[config.mk]
export PLATFORM = ihp-sg13g2
export DESIGN_NAME = rob_pr_free_q
export DESIGN_NICKNAME = d
export VERILOG_FILES = /design/src/rtl/rob_pr_free_q.sv
export SDC_FILE = /design/constraint.sdc
export NUM_CORES = 1
export LEC_CHECK = 0
export BUFFER_PORTS_ARGS = -buffer_cell sg13g2_buf_2
export CAP_MARGIN = 10
export CORE_ASPECT_RATIO = 1.5
export CORE_MARGIN = 20
export CORE_UTILIZATION = 35
export CTS_CLUSTER_DIAMETER = 150
export DETAILED_ROUTE_END_ITERATION = 6
export SKIP_LAST_GASP = 1
export SLEW_MARGIN = 0
export SYNTH_ARGS = -nofsm -noshare
export SYNTH_HDL_FRONTEND = slang
export SYNTH_SLANG_ARGS = --single-unit
[constraint.sdc]
create_clock -name CLK -period 4.5 [get_ports CLK]
set_input_delay 0.675 -clock CLK [delete_from_list [all_inputs] [get_ports CLK]]
set_output_delay 0.675 -clock CLK [all_outputs]
set_load 0.02 [all_outputs]
[src/rtl/rob_pr_free_q.sv]
// rob_pr_free_q
//
// Buffers the physical registers released by ROB commit groups and returns
// them to a banked free list. Each queue entry holds one commit group: a PR
// per lane plus a pending mask of lanes that still have to be handed back.
// Only the head group is offered. Each bank takes the lowest-index pending
// lane whose PR maps to that bank. The head retires once every lane of the
// group has been accepted.
//
// Ports
//   CLK                    clock, all state updates on the rising edge
//   nRST                   asynchronous active-low reset
//   enq_valid              ROB presents a commit group
//   enq_valid_by_lane      per-lane dealloc valid
//   enq_PR_by_lane         per-lane PR to free
//   enq_ready              queue not full (independent of same-cycle drain)
//   free_valid_by_bank     a freed PR is offered to bank b
//   free_upper_PR_by_bank  upper PR bits (PR >> bank bits) offered to bank b
//   free_ready_by_bank     free-list bank b accepts this cycle

module rob_pr_free_q #(
    parameter int unsigned ROB_PR_FREE_Q_ENTRIES = 2,
    parameter int unsigned COMMIT_LANES          = 4,
    parameter int unsigned PR_COUNT              = 128,
    parameter int unsigned PRF_BANK_COUNT        = 4,
    localparam int unsigned PR_W                 = $clog2(PR_COUNT),
    localparam int unsigned BANK_W               = $clog2(PRF_BANK_COUNT),
    localparam int unsigned UPR_W                = PR_W - BANK_W
) (
    input  logic                                     CLK,
    input  logic                                     nRST,
    input  logic                                     enq_valid,
    input  logic [COMMIT_LANES-1:0]                  enq_valid_by_lane,
    input  logic [COMMIT_LANES-1:0][PR_W-1:0]        enq_PR_by_lane,
    output logic                                     enq_ready,
    output logic [PRF_BANK_COUNT-1:0]                free_valid_by_bank,
    output logic [PRF_BANK_COUNT-1:0][UPR_W-1:0]     free_upper_PR_by_bank,
    input  logic [PRF_BANK_COUNT-1:0]                free_ready_by_bank
);

    localparam int unsigned IDX_W = $clog2(ROB_PR_FREE_Q_ENTRIES);
    localparam int unsigned PTR_W = IDX_W + 1;

    // Pointers carry the wrap bit in their MSB; the queue depth is a power
    // of two, so a plain increment wraps the index and toggles the wrap bit.
    logic [PTR_W-1:0] head_q;
    logic [PTR_W-1:0] tail_q;

    logic [COMMIT_LANES-1:0][PR_W-1:0] pr_q   [ROB_PR_FREE_Q_ENTRIES];
    logic [COMMIT_LANES-1:0]           pend_q [ROB_PR_FREE_Q_ENTRIES];

    logic [IDX_W-1:0]                  head_idx;
    logic [IDX_W-1:0]                  tail_idx;
    logic                              empty;
    logic                              full;
    logic                              enq_fire;
    logic [COMMIT_LANES-1:0][PR_W-1:0] head_pr;
    logic [COMMIT_LANES-1:0]           head_pend;
    logic [COMMIT_LANES-1:0]           clr_mask;
    logic [COMMIT_LANES-1:0]           pend_d;
    logic                              head_done;

    assign head_idx = head_q[IDX_W-1:0];
    assign tail_idx = tail_q[IDX_W-1:0];
    assign empty    = (head_q == tail_q);
    assign full     = (head_idx == tail_idx) && (head_q[PTR_W-1] != tail_q[PTR_W-1]);

    assign enq_ready = !full;
    // A group with no valid lanes is accepted but never stored.
    assign enq_fire  = enq_valid && enq_ready && (|enq_valid_by_lane);

    assign head_pr   = pr_q[head_idx];
    assign head_pend = empty ? '0 : pend_q[head_idx];

    // Per-bank selection: lowest-index pending lane mapped to the bank.
    // Because the pending mask only shrinks on acceptance, an offer stays
    // stable until its bank takes it.
    always_comb begin
        free_valid_by_bank    = '0;
        free_upper_PR_by_bank = '0;
        clr_mask              = '0;
        for (int b = 0; b < PRF_BANK_COUNT; b++) begin
            for (int l = 0; l < COMMIT_LANES; l++) begin
                if (!free_valid_by_bank[b] && head_pend[l] &&
                    (head_pr[l][BANK_W-1:0] == BANK_W'(b))) begin
                    free_valid_by_bank[b]    = 1'b1;
                    free_upper_PR_by_bank[b] = head_pr[l][PR_W-1:BANK_W];
                    if (free_ready_by_bank[b]) begin
                        clr_mask[l] = 1'b1;
                    end
                end
            end
        end
    end

    assign pend_d    = head_pend & ~clr_mask;
    assign head_done = !empty && (pend_d == '0);

    // When not full the tail entry never aliases a live head, so the head
    // drain and the enqueue write never target the same entry.
    always_ff @(posedge CLK or negedge nRST) begin
        if (!nRST) begin
            head_q <= '0;
            tail_q <= '0;
            for (int e = 0; e < ROB_PR_FREE_Q_ENTRIES; e++) begin
                pend_q[e] <= '0;
                pr_q[e]   <= '0;
            end
        end else begin
            if (!empty) begin
                pend_q[head_idx] <= pend_d;
            end
            if (head_done) begin
                head_q <= head_q + 1'b1;
            end
            if (enq_fire) begin
                pend_q[tail_idx] <= enq_valid_by_lane;
                pr_q[tail_idx]   <= enq_PR_by_lane;
                tail_q           <= tail_q + 1'b1;
            end
        end
    end

endmodule

## After elaboration in Yosys (flattened, before gate mapping)

Cells that the tools add are included.

- Word-level logic and storage cells: 170
- Register bits after elaboration: 68
- Output and inout bits: 25

- $add $sub $neg: 2
- Bitwise operators: 4
- Muxes and demuxes: 79
- Reductions and logical operators: 54
- Order comparisons: 4
- Equality and inequality tests: 15

Operator list:

| cell | number |
|---|---|
| two-way mux 28 bit | 4 |
| two-way mux 5 bit | 16 |
| bitwise mux 56 bit | 1 |
| two-way mux 1 bit | 45 |
| logical AND 1 bit | 34 |
| demux 28 bit (select 1 bit) | 1 |
| two-way mux 4 bit | 6 |
| bitwise mux 8 bit | 2 |
| equality test 2 bit (second input constant) | 8 |
| two-way mux 8 bit | 2 |
| zero test 1 bit | 14 |
| demux 4 bit (select 1 bit) | 2 |
| equality test 2 x 1 -> 1 bit (second input constant) | 4 |
| zero test 2 bit | 4 |
| adder 2 x 1 -> 2 bit (second input constant) | 2 |
| bitwise AND 4 bit | 1 |
| >= comparator 2 bit (second input constant) | 2 |
| zero test 4 bit | 1 |
| less-than comparator 2 x 1 -> 1 bit (second input constant) | 2 |
| inverter 1 -> 2 bit | 2 |
| inverter 4 bit | 1 |
| OR reduction 4 bit | 1 |
| equality test 2 bit | 1 |
| equality test 1 bit | 1 |
| != test 1 bit | 1 |

## Logic depth before layout (Yosys ltp)

Gate-level depths: netlist (run 1).

- Depth in word-level cells: 31
- Mapped depth: 11

## Worst setup path before layout (run 1)

Ideal clock, no wire load.

- Path kind: reg2out
- Start point: register head_q[0]
- End point: output free_upper_PR_by_bank[16] (netlist bit)
- Arrival: 1.331 ns
- Stages on the path, launching flop included: 9
- Slack: 2.494 ns
- Required time: 3.825 ns
- Path buffers: 5
- Cell sequence: dfrbpq_1 -> buf_4 -> buf_2 -> buf_1 -> buf_2 -> buf_1 -> mux2_1 -> a22oi_1 -> o21ai_1

RTL lines:

| element | RTL line | RTL |
|---|---|---|
| from (decl) | 46 | `logic [PTR_W-1:0] head_q;` |
| from (signal assigned) | 114 | `head_q <= head_q + 1'b1;` |
| to (decl) | 37 | `output logic [PRF_BANK_COUNT-1:0][UPR_W-1:0] free_upper_PR_by_bank,` |

==> results of run 1 <==
==> sequential cells by signal, indices dropped and copies added (netlist names) <==
register and flops:
pend_q 8, head_q 2, pr_q 56, tail_q 2
==> logic make-up (layout without fill, tap and decap cells) <==
group / after synthesis / count (layout) / share of synthesized area
buffers and inverters: 41 / 137 / 0.0463
muxes: 78 / 78 / 0.193
and+or+nand+nor: 113 / 113 / 0.135
AOI/OAI and AO/OA: 119 / 119 / 0.165
xor gates and xnor gates: 7 / 7 / 0.0137
DFF: 68 / 68 / 0.448
==> synthesized netlist by cell type <==
cell type / number / area [um2]
sg13g2_a21oi_2: 5 / 72.6
sg13g2_nand3_1: 10 / 90.7
sg13g2_xnor2_1: 6 / 87.1
sg13g2_nor4_1: 1 / 10.9
sg13g2_nand2b_1: 6 / 54.4
sg13g2_mux2_1: 77 / 1400
sg13g2_nor3_1: 3 / 27.2
sg13g2_buf_4: 7 / 102
sg13g2_xor2_1: 1 / 14.5
sg13g2_nor2_1: 21 / 152
sg13g2_nand3b_1: 4 / 50.8
sg13g2_nand4_1: 4 / 43.5
sg13g2_nand2_1: 31 / 225
sg13g2_nor2b_1: 19 / 172
sg13g2_a221oi_1: 1 / 14.5
sg13g2_or2_1: 2 / 18.1
sg13g2_inv_1: 10 / 54.4
sg13g2_mux4_1: 1 / 38.1
sg13g2_and2_1: 6 / 54.4
sg13g2_o21ai_1: 37 / 336
sg13g2_a21o_1: 9 / 114
sg13g2_buf_2: 8 / 72.6
sg13g2_a21oi_1: 22 / 200
sg13g2_a22oi_1: 45 / 488
sg13g2_nand2b_2: 1 / 14.5
sg13g2_dfrbpq_1: 68 / 3330
sg13g2_nor4_2: 3 / 65.3
sg13g2_nand2_2: 1 / 10.9
sg13g2_or4_1: 1 / 14.5
sg13g2_buf_1: 16 / 116
==> placed cells by master (no fill, tap or decap), types with 2 or more instances in the layout <==
master           count
sg13g2_a21o_1        9
sg13g2_mux2_1       77
sg13g2_nand2_1      31
sg13g2_dfrbpq_1     68
sg13g2_buf_16       16
sg13g2_xnor2_1       6
sg13g2_buf_1        35
sg13g2_nor2b_1      19
sg13g2_or2_1         2
sg13g2_nor3_1        3
sg13g2_nor4_2        3
sg13g2_a21oi_1      22
sg13g2_nand3b_1      4
sg13g2_inv_1        22
sg13g2_nor2_1       21
sg13g2_a22oi_1      45
sg13g2_nand2b_1      6
sg13g2_and2_1        6
sg13g2_nand3_1      10
sg13g2_buf_2        63
sg13g2_o21ai_1      37
sg13g2_nand4_1       4
sg13g2_a21oi_2       5
==> where the power goes <==
group | internal [uW] | switching [uW]
combinational | 654 | 807
sequential | 1250 | 139
clock | 539 | 218
==> routing by layer <==
metal | global-route usage | share of wire | up-vias | routed length [um]
Metal5 | 0 | 0.0017 | - | 28
Metal4 | 0.000523 | 0.043 | 5 | 718
Metal3 | 0.0930 | 0.41 | 138 | 6890
Metal2 | 0.183 | 0.54 | 1690 | 9120
Metal1 | - | - | 1783 | -
==> through the flow <==
step	hold slack, ns	setup WS (ns)	util
after CTS	0.315	1.49	0.427
after global routing	0.320	1.28	0.427
after floorplan	0.286	2.49	-
after detailed placement	0.304	1.83	0.387
final	0.311	1.52	0.427
after global placement	0.299	1.83	0.387
==> critical path, stage by stage, from the launching register on <==
cell	delay (ns)
sg13g2_dfrbpq_1	0.23
sg13g2_xor2_1	0.20
sg13g2_o21ai_1	0.35
sg13g2_a22oi_1	0.31
sg13g2_buf_1	0.18
sg13g2_nor4_2	0.34
sg13g2_a22oi_1	0.15
sg13g2_o21ai_1	0.09
sg13g2_buf_2	0.14
==> layout make-up <==
cell class,instances,area (um2),area share
multi-input cells,317,3770,0.429
flip-flops and latches,68,3330,0.379
repair buffers,98,826,0.0939
clock buffers,17,749,0.0852
clock inverters,12,65.3,0.00743
inverters,10,54.4,0.00619
==> worst paths after layout <==
check	start	endpoint	slack [ns]
worst max register to register	tail_q[1]	head_q[0]	2.23
min in group asynchronous	nRST	pr_q[24]	0.61
worst min-delay path	pr_q[48]	pr_q[48]	0.31
worst max-delay path	tail_q[1]	free_upper_PR_by_bank[17]	1.52
max in group asynchronous	nRST	pend_q[7]	3.06
worst min register to register	pr_q[48]	pr_q[48]	0.31
==> qor.log, run 1 <==
[die] Std-Cell Core Area 20,600 um2
[yosys] Synth Cell Area 7440 um2
[clock_tree] Hold-fix buffers, CTS 0
[timing] final cycle utilization of the critical path 0.663
[yosys] syn nets 465
[clock_tree] clock tree from TritonCTS built
[die] effective utilization at floorplan 0.361
[timing] pins over their fanout limit 1
[run] maxcap violations 0
[power] total leakage power 0.797 uW
[route] violation count after the first detailed-routing iteration 253
[clock_tree] number of post-CTS setup repair buffers 0
[timing] fin crit period 2.98 ns
[worst_setup_path] path depth of the worst reg2reg path 9
[timing] final hold vios 0
[cells_and_area] post-layout instance area 8790 um2
[timing] max-slew headroom at the worst pin 0.841
[clock_tree] clock latency at the later pin of the worst-skew pair 0.31 ns
[place] placement-stage cell area 7980 um2
[clock_tree] number of gates resized after cts 0
[cells_and_area] number of non-filler instances in the completed layout 522
[route] DRC violations left 0
[power] VDD IR max 4.46 mV
[grt] antenna violations before repair 0
[clock_tree] sink count of the clock tree 68
[cells_and_area] Syn-to-layout area delta 18.1%
[place] number of instances in the placed design 493
[worst_setup_path] crit path launch type register
[timing] Worst-Margin Slew 0.399 ns
[yosys] Yosys cell types 30
[clock_tree] CTS Buf Count 17
[timing] Clock Skews 0.0188 ns
[timing] number of max-slew violations in the final report 0
[timing] maximum clock rate 335 MHz
[worst_setup_path] nature of the critical path endpoint output pin
[cells_and_area] number of nets in the finished design 551
[die] total die area 34,800 um2
[place] estimated wirelength of the detail-placed design 13.3 mm
[route] first-pass detailed-route iteration total 4
[timing] Final setup violation count 0
[place] Routability Congestion 0.534
[clock_tree] CTS HTree Levels 4
[route] vias post-DR 3,616
[worst_setup_path] critical path required time 3.83 ns
[clock_tree] root buffer selected by CTS sg13g2_buf_8
[timing] unrepaired setup endpoints after global routing no
[route] average detailed-routed wire length per instance 32.1 um
[yosys] Mapped Avg Cell Area 17.5 um2
[clock_tree] clock transition at the registers of the reported paths 0.03 ns
[die] count of standard-cell rows 46
[min_path] Min-Delay Path Class register to register
[cells_and_area] fill cell total of the finished layout 1,238
[yosys] portion of the post-synthesis area used by sequential elements 0.448
[grt] global-route wire length before repair 25.3 mm
[worst_setup_path] data arrival time of the critical path 2.31 ns
[grt] vias in the first global route 3,622
[die] Chip Width 159 um
[yosys] number of warnings reported in the yosys synthesis log 1
[route] post-detailed-route count of antenna-violating nets 0
[yosys] register bit total from synthesis 68
[die] Die Y-Extent 219 um
[route] detailed-route wire length 16.8 mm
[grt] sum of overflow across all layers after global routing 0
[status] violated checks fanout limit
[place] IO buf count 63
[worst_setup_path] Critical Setup Path Class register to output pin
[yosys] cell count after synthesis 426
[grt] maximum number of pins on one net before global-route repair 17
[cells_and_area] fraction of final layout cells with drive strength greater than 1 0.172
[route] routed via count divided by cell count 6.93
[status] run status finished, violations left
[timing] sum of negative setup slack 0 ns
[grt] all-layer global routing usage 0.0664
[min_path] count of cells along the worst hold path 1
[power] cell area power density 410 nW/um2
[die] ports placed on the boundary 64
[worst_setup_path] worst-path maximum fanout 7
[cells_and_area] number of antenna cells inserted 0
[die] tapcells inserted 0
[clock_tree] maximum buffer depth of the clock tree 2
[power] Overall Power 3610 uW
No activity file was read; power rests on OpenSTA's default activity.
==> run 2: changes to the inputs <==
==> constraint.sdc (replaced) <==
create_clock -name CLK -period 3.08 [get_ports CLK]
set_input_delay 0.462 -clock CLK [delete_from_list [all_inputs] [get_ports CLK]]
set_output_delay 0.462 -clock CLK [all_outputs]
set_load 0.02 [all_outputs]
==> run 2 against run 1 <==
  * The flow still finishes with violations (fanout limit)
  * Routed wire length up 0.46%
  * Flip-flop and latch count is the same
  * Hold slack improved by 0.0015 ns
  * Via count down 0.39%
  * Total power grew 46%
  * Clock power increased by 46%
  * Clock skew is 0.0096 ns lower
  * Critical path depth unchanged
  * Combinational power is 47% higher
  * Worst setup slack worse by 1.1 ns
  * Final area up 0.16%
  * Critical endpoint is now free_upper_PR_by_bank[16]
  * Largest power group unchanged
==> qor.log, run 2 (same netlist as run 1, synthesis figures left out) <==
[place] Routability Congestion 0.535 [+0.26%]
[cells_and_area] area of the multi-input gates 3770 um2 [unchanged]
[worst_setup_path] crit path launch type register
[clock_tree] clock latency at the later pin of the worst-skew pair 0.30 ns [about the same]
[grt] antenna violations before repair 0 [unchanged]
[power] VDD IR max 6.08 mV [+36%]
[die] count of standard-cell rows 46 [unchanged]
[route] vias post-DR 3,602 [-0.39%]
[place] estimated wirelength of the detail-placed design 13.5 mm [+1.2%]
[timing] Final setup violation count 0 [unchanged]
[timing] sum of negative setup slack 0 ns [unchanged]
[cells_and_area] most frequent standard cell in the layout excluding fill and tap cells sg13g2_mux2_1
[cells_and_area] Syn-to-layout area delta 18.3%
[route] routed via count divided by cell count 6.87 [-0.77%]
[timing] hold slack 0.313 ns [+0.00148 ns]
[worst_setup_path] maximum single-stage delay on the critical path 0.33 ns [-0.02 ns]
[cells_and_area] post-layout instance area 8810 um2 [+0.16%]
[route] post-detailed-route count of antenna-violating nets 0 [unchanged]
[die] Chip Width 159 um [unchanged]
[timing] Clock Skews 0.00919 ns [-0.00960 ns]
[grt] all-layer global routing usage 0.0673 [+0.000878]
[cells_and_area] area of all sequential standard cells 3330 um2 [unchanged]
[route] average detailed-routed wire length per instance 32.1 um [about the same]
[cells_and_area] number of antenna cells inserted 0 [unchanged]
[grt] vias in the first global route 3,577 [-1.2%]
[status] violated checks fanout limit
[clock_tree] Hold-fix buffers, CTS 0 [unchanged]
[die] Die Y-Extent 219 um [unchanged]
[timing] fin crit period 2.69 ns
[timing] max-slew headroom at the worst pin 0.837 [-0.00412]
[cells_and_area] fill cell total of the finished layout 1,269 [+2.5%]
[die] total die area 34,800 um2 [unchanged]
[status] run status finished, violations left
[timing] final cycle utilization of the critical path 0.875
[timing] pins over their fanout limit 1 [unchanged]
[route] first-pass detailed-route iteration total 4 [unchanged]
[timing] unrepaired setup endpoints after global routing no
[route] detailed-route wire length 16.8 mm [+0.46%]
[die] ports placed on the boundary 64 [unchanged]
[die] tapcells inserted 0 [unchanged]
[place] placement-stage cell area 7990 um2 [+0.18%]
[timing] maximum clock rate 371 MHz
[grt] maximum number of pins on one net before global-route repair 17 [unchanged]
[cells_and_area] registers with the most flip-flops pr_q x56, pend_q x8
[timing] Worst-Margin Slew 0.409 ns [+0.0103 ns]
[worst_setup_path] largest delay contributor family on the critical path compound AO/OA/AOI/OAI gates
[clock_tree] number of gates resized after cts 0 [unchanged]
[cells_and_area] fraction of final layout cells with drive strength greater than 1 0.172 [-0.000658]
[place] IO buf count 63 [unchanged]
[power] total leakage power 0.792 uW [-0.57%]
[cells_and_area] flip-flop count of the largest register, all copies and words added 56 [unchanged]
[clock_tree] sink count of the clock tree 68 [unchanged]
[clock_tree] clock tree from TritonCTS built
[die] effective utilization at floorplan 0.361 [unchanged]
[clock_tree] maximum buffer depth of the clock tree 2 [unchanged]
[cells_and_area] register name with the most flops pr_q
[cells_and_area] commonest cells after routing, fill and taps aside sg13g2_mux2_1, sg13g2_dfrbpq_1, sg13g2_buf_2, sg13g2_a22oi_1
[cells_and_area] number of nets in the finished design 553 [+0.36%]
[power] cell area power density 599 nW/um2 [+46%]
[worst_setup_path] crit path cell chain xor2_1 -> o21ai_1 -> a22oi_1 -> buf_1 -> nor4_2 -> a22oi_1 -> o21ai_1 -> buf_2
[clock_tree] number of post-CTS setup repair buffers 0 [unchanged]
[grt] sum of overflow across all layers after global routing 0 [unchanged]
[timing] final hold vios 0 [unchanged]
[clock_tree] clock transition at the registers of the reported paths 0.03 ns [about the same]
[worst_setup_path] critical path required time 2.62 ns [-1.21 ns]
[worst_setup_path] worst-path maximum fanout 7 [unchanged]
[worst_setup_path] total buffers and inverters traversed by the critical path 2 [unchanged]
[timing] number of max-slew violations in the final report 0 [unchanged]
[die] Std-Cell Core Area 20,600 um2 [unchanged]
[clock_tree] root buffer selected by CTS sg13g2_buf_8
[worst_setup_path] Critical Setup Path Class register to output pin
[route] DRC violations left 0 [unchanged]
[clock_tree] CTS Buf Count 17 [unchanged]
[min_path] Min-Delay Path Class register to register
[grt] global-route wire length before repair 25.7 mm [+1.5%]
[power] Overall Power 5270 uW [+46%]
[worst_setup_path] slowest library cell on the worst path sg13g2_o21ai_1
[worst_setup_path] nature of the critical path endpoint output pin
[run] maxcap violations 0 [unchanged]
[worst_setup_path] data arrival time of the critical path 2.23 ns [-0.08 ns]
[route] violation count after the first detailed-routing iteration 220 [-13%]
[clock_tree] CTS HTree Levels 4 [unchanged]
==> run 2: cell count changes in the layout (fill, tap and decap cells not counted), sizes merged <==
cell | previous run | this run
buf | 115 | 117
==> run 2: cell type report <==
class / instances / area share
Multi-Input combinational cell: 317 / 0.428
Sequential cell: 68 / 0.378
Timing Repair Buffer: 100 / 0.0954
Clock buffer: 17 / 0.0851
Clock inverter: 12 / 0.00742
Inverter: 10 / 0.00618
==> run 2: final timing paths <==
| check | endpoint | slack [ns] | start | cells past startpoint |
|---|---|---|---|---|
| worst max-delay path | free_upper_PR_by_bank[16] | 0.39 | tail_q[1] | 8 |
| min in group asynchronous | pr_q[24] | 0.37 | nRST | 1 |
| max in group asynchronous | pr_q[15] | 1.97 | nRST | 4 |
| worst max register to register | head_q[1] | 0.86 | tail_q[1] | 9 |
| worst min register to register | pr_q[46] | 0.31 | pr_q[46] | 1 |
| worst min-delay path | pr_q[46] | 0.31 | pr_q[46] | 1 |
==> run 2: power by group <==
part,switching [uW],internal (uW)
registers,202,1830
clock network,318,788
logic,1180,956
total,1700,3570
==> run 2: through the flow <==
stage / cells / setup WS (ns) / utilization
2_1_floorplan: 426 / 1.29 / -
3_3_place_gp: 495 / 0.796 / 0.388
3_5_place_dp: 495 / 0.779 / 0.388
4_1_cts: 524 / 0.449 / 0.427
5_1_grt: 524 / 0.208 / 0.427
6_report: 524 / 0.386 / 0.427
==> run 2: routing by layer <==
layer / track usage / vias up / wire (um)
Metal5: 0.000201 / - / 43
Metal4: 0 / 4 / 688
Metal3: 0.0922 / 130 / 6710
Metal2: 0.189 / 1685 / 9390
Metal1: - / 1783 / -
==> run 3: changes to the inputs <==
--- a/config.mk
+++ b/config.mk
@@ -9,9 +9,11 @@
 export CAP_MARGIN = 10
 export CORE_ASPECT_RATIO = 1.5
 export CORE_MARGIN = 20
-export CORE_UTILIZATION = 35
+export CORE_UTILIZATION = 58
 export CTS_CLUSTER_DIAMETER = 150
 export DETAILED_ROUTE_END_ITERATION = 6
+export GPL_ROUTABILITY_DRIVEN = 1
+export PLACE_DENSITY = 0.82
 export SKIP_LAST_GASP = 1
 export SLEW_MARGIN = 0
 export SYNTH_ARGS = -nofsm -noshare
==> run 3 against run 2 <==
  * Largest cell class unchanged
  * The run still ends with fanout limit unresolved
  * Clock skew up 0.0032 ns
  * Non-clock buffer count is 1 lower
  * Sequential share of layout area grew 1.6 points
  * Routed wire length decreased by 5.9%
  * Critical path type unchanged
  * First-iteration DRC count grew 2.3%
  * Sequential power hardly changed
  * Hold slack improved by 0.00052 ns
  * Global-route usage rose by 2.8 points
  * Total power shrank 8.7%
==> qor.log, run 3 (same netlist as run 1, synthesis figures left out) <==
[timing] Final setup violation count 0 [unchanged]
[timing] final cycle utilization of the critical path 0.891 [+0.0161]
[clock_tree] CTS HTree Levels 4 [unchanged]
[power] total leakage power 0.294 uW [-63%]
[route] first-pass detailed-route iteration total 4 [unchanged]
[cells_and_area] most frequent standard cell in the layout excluding fill and tap cells sg13g2_mux2_1
[cells_and_area] share of the core filled with cells 0.693 [+0.266]
[timing] pins over their fanout limit 1 [unchanged]
[clock_tree] root buffer selected by CTS sg13g2_buf_4
[power] Switch Pwr 1630 uW [-4.3%]
[status] violated checks fanout limit
[route] DRC violations left 0 [unchanged]
[clock_tree] clock latency at the later pin of the worst-skew pair 0.34 ns [+0.04 ns]
[timing] Clock Skews 0.0124 ns [+0.00320 ns]
[die] Std-Cell Core Area 12,200 um2 [-41%]
[clock_tree] number of gates resized after cts 0 [unchanged]
[grt] vias in the first global route 3,559 [-0.50%]
[clock_tree] clock transition at the registers of the reported paths 0.03 ns [about the same]
[route] post-detailed-route count of antenna-violating nets 0 [unchanged]
[cells_and_area] fraction of final layout cells with drive strength greater than 1 0.176 [+0.00415]
[clock_tree] sink count of the clock tree 68 [unchanged]
[place] Routability Congestion 0.538 [+0.56%]
[die] ports placed on the boundary 64 [unchanged]
[timing] fin crit period 2.74 ns [+0.0496 ns]
[place] estimated wirelength of the detail-placed design 12.5 mm [-7.0%]
[place] placement-stage cell area 7990 um2 [about the same]
[worst_setup_path] worst-path maximum fanout 8 [+1]
[route] vias post-DR 3,589 [-0.36%]
[timing] unrepaired setup endpoints after global routing no
[clock_tree] maximum buffer depth of the clock tree 2 [unchanged]
[status] run status finished, violations left
[die] count of standard-cell rows 35 [-24%]
[grt] Metal3 Usage GRT 0.126 [+0.0339]
[run] maxcap violations 0 [unchanged]
[die] effective utilization at floorplan 0.611 [+0.249]
[timing] maximum clock rate 364 MHz [-1.8%]
[timing] sum of negative setup slack 0 ns [unchanged]
[worst_setup_path] Critical Setup Path Class register to output pin
[grt] global-route wire length before repair 24.5 mm [-4.9%]
[grt] antenna violations before repair 0 [unchanged]
[power] clock network power share 0.135 [-0.075]
[worst_setup_path] critical path required time 2.62 ns [about the same]
[route] detailed-route wire length 15.8 mm [-5.9%]
[place] pre-CTS worst setup slack 0.721 ns [-0.0582 ns]
[clock_tree] number of post-CTS setup repair buffers 0 [unchanged]
[power] cell area power density 570 nW/um2 [-4.8%]
[timing] max-slew headroom at the worst pin 0.837 [about the same]
[cells_and_area] number of nets in the finished design 552 [-0.18%]
[grt] maximum number of pins on one net before global-route repair 17 [unchanged]
[timing] hold slack 0.313 ns [+0.000525 ns]
[min_path] Min-Delay Path Class register to register
[cells_and_area] number of antenna cells inserted 0 [unchanged]
[worst_setup_path] nature of the critical path endpoint output pin
[clock_tree] clock tree from TritonCTS built
[die] Die Y-Extent 179 um [-18%]
[power] internal power summed over all cells 3190 uW [-11%]
[timing] Worst-Margin Slew 0.409 ns [+0.0000565 ns]
[power] VDD IR max 4.07 mV [-33%]
[route] violation count after the first detailed-routing iteration 225 [+2.3%]
[grt] Metal2 usage 0.272 [+0.0830]
[die] total die area 23,700 um2 [-32%]
[timing] final hold vios 0 [unchanged]
[clock_tree] CTS Buf Count 17 [unchanged]
[route] routed via count divided by cell count 6.86 [-0.17%]
[cells_and_area] register name with the most flops pr_q
[clock_tree] Hold-fix buffers, CTS 0 [unchanged]
[timing] final setup margin 0.336 ns [-0.0496 ns]
[grt] Metal4 Track Usage GR 0.00426 [+0.00426]
[grt] most heavily used metal layer in global routing Metal2
[cells_and_area] Syn-to-layout area delta 13.5%
[cells_and_area] fill cell total of the finished layout 561 [-56%]
[place] IO buf count 63 [unchanged]
[grt] all-layer global routing usage 0.0953 [+0.0280]
[die] Chip Width 133 um [-17%]
[worst_setup_path] crit path launch type register
[timing] number of max-slew violations in the final report 0 [unchanged]
[power] portion of total power attributed to sequential cells 0.424 [+0.039]
[power] part of the total power dissipated in combinational logic 0.441 [+0.036]
[cells_and_area] post-layout instance area 8450 um2 [-4.1%]
[grt] sum of overflow across all layers after global routing 0 [unchanged]
[die] tapcells inserted 0 [unchanged]
[cells_and_area] commonest cells after routing, fill and taps aside sg13g2_mux2_1, sg13g2_dfrbpq_1, sg13g2_buf_2, sg13g2_a22oi_1, sg13g2_o21ai_1
[worst_setup_path] data arrival time of the critical path 2.28 ns [+0.05 ns]
[route] average detailed-routed wire length per instance 30.3 um [-5.7%]
[cells_and_area] registers with the most flip-flops pr_q x56, pend_q x8
[cells_and_area] flip-flop count of the largest register, all copies and words added 56 [unchanged]
[power] Switching Share 0.338 [+0.0157]
[run 3: cell count changes in the layout (fill, tap and decap cells not counted), sizes merged]
cell / before / now
buf: 117 / 116
[run 3: metal layers]
metal   wire length, um  up-vias
Metal1                -     1779
Metal2             8540     1636
Metal3             6170      174
Metal4             1130        0
Metal5                0        -
[run 3: final cells by class]
class                   instances  area [um2]  area share
multi-input cells             317        3770       0.446
flip-flops and latches         68        3330       0.394
repair buffers                 99         836      0.0990
clock buffers                  17         392      0.0464
clock inverters                12        65.3     0.00773
inverters                      10        54.4     0.00644
[run 3: power groups by stage]
stage | clock [uW] | sequential, uW | combinational [uW]
floorplan | 0 | 1960 | 1600
global placement | 0 | 2030 | 2020
detailed placement | 0 | 2050 | 2100
CTS | 664 | 2040 | 2110
global route | 697 | 2080 | 2300
finish | 651 | 2040 | 2120
[run 3: critical path, stage by stage, from the launching register on]
cell and delay (ns):
sg13g2_dfrbpq_1 0.22, sg13g2_xor2_1 0.19, sg13g2_o21ai_1 0.35, sg13g2_a21oi_1 0.38
sg13g2_nor4_2 0.40, sg13g2_a22oi_1 0.17, sg13g2_o21ai_1 0.09, sg13g2_buf_2 0.14
[run 3: per-stage QoR]
step | instances | total power [uW]
after floorplan | 426 | 3560
after global placement | 494 | 4050
after detailed placement | 494 | 4140
after CTS | 523 | 4820
after global routing | 523 | 5080
final | 523 | 4810
[run 3: final timing paths]
check	endpoint	startpoint	slack, ns	cells after the start
min in group asynchronous	pr_q[19]	nRST	0.34	1
min	pr_q[47]	pr_q[47]	0.31	1
max in group asynchronous	pr_q[0]	nRST	1.90	5
max	free_upper_PR_by_bank[15]	tail_q[1]	0.34	7
min reg2reg	pr_q[47]	pr_q[47]	0.31	1
max reg2reg	head_q[0]	tail_q[0]	0.88	9
